## src/rtl/tone_scheduler.sv

```systemverilog
// tone_scheduler: fixed-priority arbiter and sequencer sharing one square-wave tone generator
// between three requesters (alarm siren, keypad beep, status chirp); bit 0 is highest priority.
// Optional feature macro: TONE_PREEMPT_EN. When it is defined, a higher-priority request
// re-grants the generator directly during PLAY.
// Ports:
//   clock_25mhz, reset_n        system clock, asynchronous active-low reset
//   req[2:0]                    level requests
//   half_periodN, durationN     per-source half-period (cycles) and duration (ms)
//   grant[2:0]                  one-hot owner of the generator while in PLAY
//   done[2:0]                   one-cycle pulse when the granted tone completes normally
//   busy                        high in PLAY and GAP
//   audio_out                   square wave, low outside PLAY
module tone_scheduler #(
    parameter int TICKS_PER_MS = 25000,
    parameter int GAP_MS       = 2,
    parameter int HP_W         = 15,
    parameter int DUR_W        = 16
) (
    input  logic             clock_25mhz,
    input  logic             reset_n,
    input  logic [2:0]       req,
    input  logic [HP_W-1:0]  half_period0,
    input  logic [HP_W-1:0]  half_period1,
    input  logic [HP_W-1:0]  half_period2,
    input  logic [DUR_W-1:0] duration0,
    input  logic [DUR_W-1:0] duration1,
    input  logic [DUR_W-1:0] duration2,
    output logic [2:0]       grant,
    output logic [2:0]       done,
    output logic             busy,
    output logic             audio_out
);
    localparam int GAP_T = GAP_MS * TICKS_PER_MS;
    localparam int PW    = TICKS_PER_MS > 1 ? $clog2(TICKS_PER_MS) : 1;
    localparam int GW    = GAP_T > 1 ? $clog2(GAP_T) : 1;
    localparam logic [PW-1:0] PRE_MAX = PW'(TICKS_PER_MS - 1);
    localparam logic [GW-1:0] GAP_MAX = GW'(GAP_T - 1);

    typedef enum logic [1:0] {S_IDLE, S_PLAY, S_GAP} state_t;

    state_t           r_state, w_state_nxt;
    logic [2:0]       r_grant, r_done, w_src, w_win, w_hi;
    logic [HP_W-1:0]  r_hp, r_hp_cnt, w_hp_in;
    logic [DUR_W-1:0] r_rem, w_dur_in;
    logic [PW-1:0]    r_pre;
    logic [GW-1:0]    r_gap_cnt;
    logic             r_audio, w_load, w_fin, w_finish, w_drop, w_pre_wrap, w_hp_wrap;

    // Requests strictly above the current owner: subtracting 1 from a one-hot grant
    // yields a mask of all lower indices.
    assign w_hi     = req & (r_grant - 3'd1);
    assign w_src    = (r_state == S_IDLE) ? req : w_hi;
    // Isolate the lowest set bit, i.e. the highest-priority requester.
    assign w_win    = w_src & (~w_src + 3'd1);
    assign w_hp_in  = w_win[0] ? half_period0 : w_win[1] ? half_period1 : half_period2;
    assign w_dur_in = w_win[0] ? duration0 : w_win[1] ? duration1 : duration2;

    assign w_pre_wrap = r_pre == PRE_MAX;
    assign w_hp_wrap  = r_hp_cnt == r_hp - HP_W'(1);
    // A zero duration completes on the first PLAY cycle; otherwise the last ms wrap ends the tone.
    assign w_finish   = (r_rem == '0) || (r_rem == DUR_W'(1) && w_pre_wrap);
    assign w_drop     = (req & r_grant) == 3'd0;

    assign grant     = r_grant;
    assign done      = r_done;
    assign busy      = r_state != S_IDLE;
    assign audio_out = r_audio;

    always_ff @(posedge clock_25mhz or negedge reset_n) begin
        if (!reset_n) r_state <= S_IDLE;
        else          r_state <= w_state_nxt;
    end

    // Normal completion outranks both an abort and a preemption landing on the same edge.
    always_comb begin
        w_state_nxt = r_state;
        w_load      = 1'b0;
        w_fin       = 1'b0;
        case (r_state)
            S_IDLE: begin
                if (req != 3'd0) begin
                    w_state_nxt = S_PLAY;
                    w_load      = 1'b1;
                end
            end
            S_PLAY: begin
                if (w_finish) begin
                    w_state_nxt = S_GAP;
                    w_fin       = 1'b1;
                end
`ifdef TONE_PREEMPT_EN
                else if (w_hi != 3'd0) w_load = 1'b1;
`endif
                else if (w_drop) w_state_nxt = S_GAP;
            end
            S_GAP:   w_state_nxt = (r_gap_cnt == GAP_MAX) ? S_IDLE : S_GAP;
            default: w_state_nxt = S_IDLE;
        endcase
    end

    always_ff @(posedge clock_25mhz or negedge reset_n) begin
        if (!reset_n) begin
            r_grant   <= '0;
            r_done    <= '0;
            r_hp      <= '0;
            r_rem     <= '0;
            r_hp_cnt  <= '0;
            r_pre     <= '0;
            r_gap_cnt <= '0;
            r_audio   <= 1'b0;
        end else begin
            r_done    <= w_fin ? r_grant : 3'd0;
            r_gap_cnt <= (r_state == S_GAP && w_state_nxt == S_GAP) ? r_gap_cnt + GW'(1) : '0;
            if (w_load) begin
                r_grant  <= w_win;
                r_hp     <= (w_hp_in < HP_W'(2)) ? HP_W'(2) : w_hp_in;
                r_rem    <= w_dur_in;
                r_hp_cnt <= '0;
                r_pre    <= '0;
                r_audio  <= 1'b0;
            end else if (w_state_nxt != S_PLAY) begin
                r_grant  <= '0;
                r_hp_cnt <= '0;
                r_pre    <= '0;
                r_audio  <= 1'b0;
            end else begin
                r_hp_cnt <= w_hp_wrap ? '0 : r_hp_cnt + HP_W'(1);
                r_audio  <= r_audio ^ w_hp_wrap;
                r_pre    <= w_pre_wrap ? '0 : r_pre + PW'(1);
                if (w_pre_wrap && r_rem != '0) r_rem <= r_rem - DUR_W'(1);
            end
        end
    end
endmodule

```

## config.mk

```make
export PLATFORM = asap7
export DESIGN_NAME = tone_scheduler
export DESIGN_NICKNAME = d
export VERILOG_FILES = /design/src/rtl/tone_scheduler.sv
export SDC_FILE = /design/constraint.sdc
export NUM_CORES = 1
export LEC_CHECK = 0
export ABC_AREA = 0
export BUFFER_PORTS_ARGS = -buffer_cell BUFx2_ASAP7_75t_R
export CORE_AREA = 1 1 13.1 13.3
export CORNER = BC
export CTS_CLUSTER_SIZE = 25
export DETAILED_ROUTE_END_ITERATION = 8
export DIE_AREA = 0 0 14.1 14.3
export GPL_TIMING_DRIVEN = 0
export PLACE_DENSITY = 0.85
export SLEW_MARGIN = 5
export SYNTH_ARGS = -nofsm -noshare
export SYNTH_HDL_FRONTEND = slang
export SYNTH_SLANG_ARGS = --single-unit
export TNS_END_PERCENT = 5
```

## constraint.sdc

```tcl
# times in ps, capacitances in fF
create_clock -name clock_25mhz -period 357 [get_ports clock_25mhz]
set_input_delay 17.85 -clock clock_25mhz [delete_from_list [all_inputs] [get_ports clock_25mhz]]
set_output_delay 17.85 -clock clock_25mhz [all_outputs]
set_load 2 [all_outputs]
```

; ---- Word-level counts from Yosys, hierarchy flattened
; Cells that the tools add are included.
[op_classes]
n_addsub = 7
order_cmp = 1
n_eq_ne = 9
n_mux = 30
bitwise = 5
reduce_logical = 13
[ops]
columns = operator, count
row1 = $mux 15, 9
row2 = $mux 16, 6
row3 = $add 15x1->15 const B, 2
row4 = $add 16x1->16 const B, 1
row5 = $eq 16x1->1 const B, 1
row6 = $eq 16x16->1 const B, 1
row7 = $logic_not 16->1, 1
row8 = $reduce_bool 16->1, 1
row9 = $sub 16x1->16 const B, 1
row10 = $eq 15x15->1, 1
row11 = $eq 15x15->1 const B, 1
row12 = $lt 15x2->1 const B, 1
row13 = $sub 15x1->15 const B, 1
row14 = $mux 3, 4
row15 = $and 3x3->3, 3
row16 = $mux 2, 4
row17 = $mux 1, 6
row18 = $pmux 2 s3, 1
row19 = $reduce_bool 2->1, 3
row20 = $eq 2x2->1 const B, 2
row21 = $add 3x1->3 const B, 1
row22 = $logic_and 1x1->1, 3
row23 = $logic_not 3->1, 1
row24 = $not 3->3, 1
row25 = other kinds (9), 9
[totals]
reg_bits = 86
input_bits = 98
out_inout_bits = 8
wordCells = 74

; ---- Depth between registers and ports, before layout
; Gate-level depths: netlist (run 1).
[logic_depth]
ltp_word = 10
ltp_mapped = 10
mapped_depth_nobuf = 8

; ---- Worst setup path after synthesis (run 1)
; OpenSTA, ideal clock, no wires.
[synth_timing]
path_kind = reg2reg
from = reg r_gap_cnt[0]
to = reg r_gap_cnt[15]
setup_ps = 14.6
arrival_ps = 261.2
required_time_ps = 342.4
path_slack_ps = 81.2
stages_incl_launch_ff = 8
n_path_buf = 0
period_less_slack_ps = 275.8
path_cell_list = DFFASRHQNx1 -> OR5x1 -> OR4x1 -> OR4x1 -> OR3x1 -> OR3x1 -> XOR2x2 -> AND2x2
[synth_via]
elab_chain_cells = 6
word_cells_on_any_way = 7
cone_classes = add/sub: 1 / eq/ne: 2 / mux: 3 / reduce/logical: 1
[synth_rtl]
columns = element, line
row1 = start: declaration, 46  ; logic [GW-1:0] r_gap_cnt;
row2 = start signal: assignment, 113  ; r_gap_cnt <= (r_state == S_GAP && w_state_nxt == S_GAP) ? r_gap_cnt + GW'(1) : '0;
row3 = $eq 16x16->1, 96  ; S_GAP: w_state_nxt = (r_gap_cnt == GAP_MAX) ? S_IDLE : S_GAP;
row4 = $mux 2, 96
row5 = $pmux 2 s3, 79  ; case (r_state)
row6 = $eq 2x2->1, 113
row7 = $logic_and 1x1->1, 113
row8 = $mux 16 *, 113
; Mark *: on every way between the ends. The rest lies on a longest branch, timed or not.
; A chain may end at the register's enable or synchronous reset.

; ---- Worst setup path after layout (run 1)
[layout_timing]
from = reg r_rem[1]
to = reg r_rem[9]
[layout_via]
elab_chain_cells = 8
word_cells_on_any_way = 16
cone_classes = add/sub: 1 / eq/ne: 3 / mux: 5 / reduce/logical: 7
[layout_rtl]
columns = element, line
row1 = start: declaration, 44  ; logic [DUR_W-1:0] r_rem, w_dur_in;
row2 = start signal: assignment, 117  ; r_rem <= w_dur_in;
row3 = start signal: assignment, 130  ; if (w_pre_wrap && r_rem != '0) r_rem <= r_rem - DUR_W'(1);
row4 = $eq 16x1->1, 61  ; assign w_finish = (r_rem == '0) || (r_rem == DUR_W'(1) && w_pre_wrap);
row5 = $logic_and 1x1->1, 61
row6 = $logic_or 1x1->1, 61
row7 = $mux 2, 87  ; if (w_finish) begin
row8 = $pmux 2 s3, 79
row9 = $ne 2x1->1, 121  ; end else if (w_state_nxt != S_PLAY) begin
row10 = $ne 2x2->1 (no line), n/a
row11 = $reduce_and 2->1 (no line), n/a
; Several ways; a longest one is shown, not always the timed one. The select of a mux whose other input is x is not followed.

==> impl_metrics.py, run 1 <==
metrics = {
    "timing": {
        "post-route-period-util_pct": 83.21,
        "tightestPinTransition_ps": 62.49,
        "skew_ps": 3.478,
        "fmax_mhz": 3366,
        "setup_viol": 0,
        "fin_tns_setup_ps": 0,
        "period_needed_ps": 297.1,
        "final-max-slew-violation-count": 0,
        "rsz0062_at_grt": "no",
        "finalHoldViolCount": 0,
        "slew_headroom_pct": 80.47,
        "holdWs_ps": 1.757,
    },
    "die": {
        "io_pins": 106,
        "row_count": 45,
        "fp.coreArea_um2": 146.3,
        "initial_core_util_pct": 56.75,
        "die_y_um": 14.30,
        "die_width_um": 14.10,
        "die_area_um2": 201.6,
    },
    "route": {
        "num_vias": 6857,
        "m2_length_um": 611,
        "avgViaCountPerCell": 7.397,
        "wl_m4_um": 267,
        "wl_m3_mm": 1.010,
        "dr.pass1.iters": 4,
        "first_iter_violations": 179,
        "drc": 0,
        "wirelength_mm": 1.963,
        "drtAntennaViolNets": 0,
        "wl_per_cell_um": 2.118,
    },
    "logic_synthesis": {
        "ys_seq_area_share_pct": 39.26,
        "yosys_warnings": 1,
        "synth_area_per_cell_um2": 0.1439,
        "ys_types": 38,
        "syn_inst": 577,
        "ys_ff_latch": 86,
        "synthArstFlopShare_pct": 100.0,
        "syn_area_um2": 83.03,
        "ys.flop_type": "DFFASRHQNx1",
    },
    "clock_network": {
        "cts_made_buffers": 9,
        "htree_levels": 3,
        "cts_tree": "done",
        "cts_buffer_depth": 2,
        "clkTransAtPathRegs_ps": 21,
        "cts_resized": 0,
        "clk_latency_ps": 50,
        "clockRootBuffer": "BUFx4",
        "clock-sinks": 86,
    },
    "finish": {
        "instances_no_fill": 927,
        "areaGrowthSynthToFinish_pct": 24.44,
        "fillCellCount": 682,
        "final_area_um2": 103.3,
        "ff_latch_area_um2": 32.60,
        "final_nets": 930,
        "drive_above_1_share_pct": 38.83,
        "multi_input_area_um2": 46.50,
        "diodes": 0,
    },
    "pwr": {
        "ir_worst_vdd_v": 0.002072,
        "cell_internal_pwr_mw": 0.3956,
        "pwr_density_cell_nw_per_um2": 5738,
        "p_comb_share_pct": 19.3,
        "pwr-share-seq_pct": 38.9,
        "p_sw_share_pct": 33.26,
        "power.clock.fraction_pct": 41.9,
        "leakage_nw": 55.84,
        "switchingPower_mw": 0.1972,
    },
    "global_route": {
        "gr-total-overflow": 0,
        "grt_pass1_wl_mm": 3.054,
        "grt_usage_pct": 11.87,
        "grt_max_degree": 87,
        "grt_pass1_vias": 6401,
    },
    "placed_design": {
        "place.port_buffers": 105,
        "dpl-instance-area_um2": 97.03,
        "dp_hpwl_mm": 1.453,
        "gp_congestion": 0.6020,
        "dp.cells": 857,
    },
    "worst_setup_path": {
        "critPathKind": "flip-flop to flip-flop",
        "critPathTopFamily": "simple AND/OR/NAND/NOR gates",
        "cp_data_arrival_time_ps": 335,
        "required_ps": 395,
        "cpMaxStageDelayCell": "DFFASRHQNx1",
        "cp_slowest_stage_delay_ps": 59,
        "worstPathMaxFanout": 10,
        "cp-start-kind": "flip-flop",
        "path_cells": "AND4x1 > AND4x1 > OR3x1 > OR3x1 > NAND2x1 > BUFx2 > AO221x1 > BUFx2",
        "cp_num_buf_inv": 2,
        "worstSetupEndpointType": "flip-flop",
    },
    "worst_hold_path": {
        "min-delay-path-class": "input port to flip-flop",
    },
    "run_status": {
        "status": "finished clean",
    },
    "flow_run": {
        "cap_violations": 0,
    },
}
## layout make-up
class	instances	area share, %
multi-input cells	428	45.00
repair buffers	159	11.70
tie cells	86	3.640
plain buffers	33	2.540
flip-flops and latches	86	31.55
inverters	29	1.228
clock inverters	5	0.4656
clock buffers	11	1.340
well taps	90	2.540
## flip-flops by register name, summed over array words and instances (netlist names)
name	cells
r_gap_cnt	16
r_rem	16
r_hp	15
r_hp_cnt	15
r_pre	15
done	3
grant	3
r_state	2
audio_out	1
## per-layer routing
layer	vias to the layer above	track usage, %	share of wire [%]
M2	3667	25.33	31
M4	85	4.433	14
M1	2538	-	-
M6	0	0	0
M3	567	24.42	51
M7	-	0	0
M5	0	3.720	3.8
## power groups by stage
stage	Combinational [mW]	Clock (mW)	Sequential, mW
after floorplan	0.0583	0	0.237
after global placement	0.0955	0	0.238
after detailed placement	0.0963	0	0.238
after CTS	0.108	0.248	0.231
after global routing	0.118	0.260	0.231
final	0.114	0.248	0.230
## logic make-up (layout without fill, tap and decap cells)
group,Yosys count,in the layout,synth area share (%)
other,1,86,0.05268
AOI/OAI and AO/OA,124,124,18.53
and+or+nand+nor,264,264,29.75
DFF,86,86,39.26
buffers and inverters,62,237,4.688
xor gates and xnor gates,40,40,7.726
## worst paths after layout
| kind | startpoint | to | slack [ps] | depth (start not counted) |
|---|---|---|---|---|
| max | r_rem[1] | r_rem[9] | 60 | 8 |
| min | half_period1[11] | r_hp[11] | 2 | 4 |
| max reg2reg | r_rem[1] | r_rem[9] | 60 | 8 |
| min reg2reg | grant[2] | done[2] | 41 | 1 |
| max in group asynchronous | reset_n | r_pre[8] | 323 | 4 |
| min in group asynchronous | reset_n | r_hp_cnt[5] | 4 | 4 |
## stage by stage
stage	power [mW]	util, %	worst slack, ps
2_1_floorplan	0.2958	-	81.16
3_3_place_gp	0.3339	66.32	71.94
3_5_place_dp	0.3348	66.32	69.71
4_1_cts	0.5865	69.94	65.31
5_1_grt	0.6085	70.62	56.51
6_report	0.5929	70.62	59.95
## worst register-to-register path: stages, from the launching register on
cell and delay, ps:
DFFASRHQNx1 59, AND4x1 32, AND4x1 27, OR3x1 29, OR3x1 36, NAND2x1 28, BUFx2 29, AO221x1 29
BUFx2 14
## layout by cell type (no fill, tap or decap), types with 3 or more instances in the layout
cell type    synthesis  final
OR4x1                7      7
OA21x2              16     16
INVx5                0      3
NOR2x1              18     18
NAND2x1             51     51
AND2x2              28     28
BUFx2               26    183
AO32x1              20     20
BUFx3                5      5
AO221x1             17     17
XOR2x2               7      7
INVx1               29     29
AND4x1              18     18
OA211x2              6      6
BUFx4                0      9
DFFASRHQNx1         86     86
AOI21x1             13     13
OAI21x1              5      5
AO222x2              3      3
NAND3x1              7      7
OR3x1               23     23
AND3x1              76     76
AOI211x1             7      7
OR2x2               17     17
OR5x1                8      8
XNOR2x2             33     33
TIEHIx1              1     86
AND5x1               4      4
AO21x1              18     18
AO22x1              13     13
NOR3x1               3      3
## cells in the mapped netlist (2+ instances only)
library cell	n	area share, %
AOI21x1	13	1.8
AND2x2	28	2.9
XOR2x2	7	1.4
AO21x1	18	1.9
NAND2x1	51	5.4
OAI21x1	5	0.70
NOR3x1	3	0.58
BUFx2	26	2.3
BUFx3	5	0.53
AO22x1	13	2.1
OR3x1	23	2.4
NOR2x1	18	1.9
OA21x2	16	2.0
OR2x2	17	1.8
AO221x1	17	3.0
OR5x1	8	1.1
AOI221x1	2	0.49
BUFx6f	2	0.35
NAND3x1	7	1.4
AO32x1	20	2.8
AO222x2	3	0.63
OR4x1	7	0.86
AND3x1	76	8.0
AND5x1	4	0.56
AOI211x1	7	1.5
OA211x2	6	0.84
DFFASRHQNx1	86	39
AND4x1	18	2.2
XNOR2x2	33	6.4
AND2x4	2	0.35
INVx1	29	1.5
## timing repair
action                    CTS  global route
hold endpoints to repair   20            15
hold buffers               47             5
setup buffers               0             0
(Power assumes the default switching activity.)
==> run 2, diff against run 1 <==
--- a/config.mk
+++ b/config.mk
@@ -7,13 +7,13 @@
 export LEC_CHECK = 0
 export ABC_AREA = 0
 export BUFFER_PORTS_ARGS = -buffer_cell BUFx2_ASAP7_75t_R
-export CORE_AREA = 1 1 13.1 13.3
+export CORE_AREA = 1 1 13.8 14
 export CORNER = BC
 export CTS_CLUSTER_SIZE = 25
 export DETAILED_ROUTE_END_ITERATION = 8
-export DIE_AREA = 0 0 14.1 14.3
+export DIE_AREA = 0 0 14.8 15
 export GPL_TIMING_DRIVEN = 0
-export PLACE_DENSITY = 0.85
+export PLACE_DENSITY = 0.8
 export SLEW_MARGIN = 5
 export SYNTH_ARGS = -nofsm -noshare
 export SYNTH_HDL_FRONTEND = slang
==> constraint.sdc (replaced) <==
# times in ps, capacitances in fF
create_clock -name clock_25mhz -period 270 [get_ports clock_25mhz]
set_input_delay 13.5 -clock clock_25mhz [delete_from_list [all_inputs] [get_ports clock_25mhz]]
set_output_delay 13.5 -clock clock_25mhz [all_outputs]
set_load 2 [all_outputs]
==> run 2 against run 1 <==
  * The flow now finishes with violations (setup timing)
  * Sequential share of layout area fell by 1.8 points
  * Sequential power rose by 32%
  * First-iteration DRC count rose by 23%
  * Count of clock-buffer cells in the layout fell by 1
  * Final cell count rose by 6.9%
  * Die area rose by 10%
  * Clock power rose by 33%
  * Setup slack got worse by 61 ps
  * Sequential cell count did not move
  * Register-to-register slack got worse by 61 ps
  * Via count rose by 5.5%
  * Critical endpoint is now r_hp_cnt[14]
  * Hold slack improved by 0.053 ps
==> impl_metrics.py, run 2 (synthesis gave the netlist of run 1 again) <==
metrics = {
    "run_status": {
        "status": "finished with violations",
        "violations": "setup timing",
    },
    "die": {
        "die_y_um": 15,
        "row_count": 47,
        "die_area_um2": 222.0,
        "initial_core_util_pct": 51.34,
        "io_pins": 106,
        "fp.coreArea_um2": 161.7,
        "die_width_um": 14.80,
    },
    "worst_setup_path": {
        "worstPathMaxFanout": 10,
        "cp-start-kind": "flip-flop",
        "reg2reg_slack_ps": -0.8,
        "cp_data_arrival_time_ps": 321,
        "cp_num_buf_inv": 2,
        "critPathKind": "flip-flop to flip-flop",
        "required_ps": 320,
        "worstSetupEndpointType": "flip-flop",
        "path_cells": "BUFx3 > AND4x2 > AND3x1 > XNOR2x2 > OR5x1 > OR5x1 > AND2x2 > BUFx6f > AND2x4",
        "critPathTopFamily": "simple AND/OR/NAND/NOR gates",
        "cp_common_cell": "OR5x1",
        "cpMaxStageDelayCell": "DFFASRHQNx1",
        "cp_slowest_stage_delay_ps": 43,
    },
    "clock_network": {
        "htree_levels": 3,
        "cts_made_buffers": 9,
        "clock-sinks": 86,
        "clk_latency_ps": 51,
        "cts_tree": "done",
        "cts_buffer_depth": 2,
        "clockRootBuffer": "BUFx4",
        "clkTransAtPathRegs_ps": 23,
    },
    "finish": {
        "multi_input_area_um2": 46.70,
        "layout_common_cells": "BUFx2, DFFASRHQNx1, TIEHIx1, AND3x1, NAND2x1",
        "fin_util_pct": 67.72,
        "diodes": 0,
        "layout_commonest_cell": "BUFx2",
        "fillCellCount": 760,
        "drive_above_1_share_pct": 43.70,
        "instances_no_fill": 991,
        "reg_top3": "r_gap_cnt: 16 flops, r_rem: 16 flops",
        "final_nets": 990,
        "areaGrowthSynthToFinish_pct": 31.91,
        "final_area_um2": 109.5,
        "ff_latch_area_um2": 32.60,
    },
    "route": {
        "drtAntennaViolNets": 0,
        "avgViaCountPerCell": 7.299,
        "first_iter_violations": 221,
        "wl_per_cell_um": 2.120,
        "m2_length_um": 650,
        "drc": 0,
        "dr.pass1.iters": 4,
        "wl_m3_mm": 1.110,
        "wirelength_mm": 2.101,
        "wl_m4_um": 248,
        "num_vias": 7233,
    },
    "timing": {
        "setup_viol": 2,
        "rsz0062_at_grt": "yes",
        "period_needed_ps": 270.8,
        "tightestPinTransition_ps": 60.99,
        "post-route-period-util_pct": 100.3,
        "fmax_mhz": 3693,
        "timing.final.ws_setup_ps": -0.7547,
        "slew_headroom_pct": 80.94,
        "finalHoldViolCount": 0,
        "final-max-slew-violation-count": 0,
        "holdWs_ps": 1.810,
        "skew_ps": 4.578,
        "fin_tns_setup_ps": -1.183,
    },
    "placed_design": {
        "dpl-instance-area_um2": 97.15,
        "place.port_buffers": 105,
        "dp_slack_ps": -17.05,
        "gp_congestion": 0.5876,
        "dp_hpwl_mm": 1.495,
        "dp.cells": 861,
    },
    "global_route": {
        "grt_pass1_wl_mm": 3.225,
        "grt_max_degree": 87,
        "m3_usage_pct": 24.52,
        "busiest_layer": "M3",
        "grt_usage_pct": 11.39,
        "grt_pass1_vias": 6747,
        "gr-total-overflow": 0,
        "grtUsagem2_pct": 23.65,
        "m4_usage_pct": 3.264,
    },
    "pwr": {
        "pwr_density_cell_nw_per_um2": 7293,
        "ir_worst_vdd_v": 0.003043,
        "leakage_nw": 61.60,
        "power_mw": 0.7987,
    },
    "worst_hold_path": {
        "min-delay-path-class": "input port to flip-flop",
    },
    "flow_run": {
        "cap_violations": 0,
    },
}
[run 2: cell types whose count changed in the layout (fill, tap and decap cells not counted), sizes merged]
| cell | previous run | this run |
|---|---|---|
| BUF | 203 | 262 |
| CKINVDC | 0 | 4 |
| INV | 34 | 31 |
[run 2: worst reg2reg max path, stage delays in order (launching register included)]
cell	delay, ps
DFFASRHQNx1	43
BUFx3	18
AND4x2	35
AND3x1	21
XNOR2x2	25
OR5x1	32
OR5x1	38
AND2x2	22
BUFx6f	17
AND2x4	17
[run 2: final cells by class]
class | count | area share, %
Inverter | 29 | 1.158
Tap cell | 94 | 2.503
Buffer | 33 | 2.609
Clock inverter | 6 | 1.371
Timing Repair Buffer | 219 | 15.47
Tie cell | 86 | 3.435
Multi-Input combinational cell | 428 | 42.64
Clock buffer | 10 | 1.052
Sequential cell | 86 | 29.77
[run 2: report_power, final]
part           switching, mW  internal (mW)
Clock                  0.201          0.128
Combinational         0.0747         0.0912
Sequential           0.00431          0.300
Total                  0.280          0.518
[run 2: repair_timing]
action / in CTS / in global routing
endpoints found under the setup margin: 26 / 23
pin swaps: 14 / 15
hold buffers: 74 / 5
cloned: 0 / 0
endpoints found under the hold margin: 29 / 21
resized for setup: 8 / 8
setup buffers: 18 / 15
[run 2: path summary, 6_finish.rpt]
path | startpoint | endpoint | cells past startpoint
max | r_hp[1] | r_hp_cnt[14] | 9
min | half_period2[10] | r_hp[10] | 5
max reg2reg | r_hp[1] | r_hp_cnt[14] | 9
min reg2reg | grant[2] | done[2] | 1
max in group asynchronous | reset_n | r_pre[9] | 6
min in group asynchronous | reset_n | r_hp[3] | 5
[run 2: metal layers]
metal | part of all wire (%) | up-vias
M1 | - | 2658
M2 | 31 | 3953
M3 | 53 | 539
M4 | 12 | 83
M5 | 4.3 | 0
M6 | 0 | 0
M7 | 0 | -
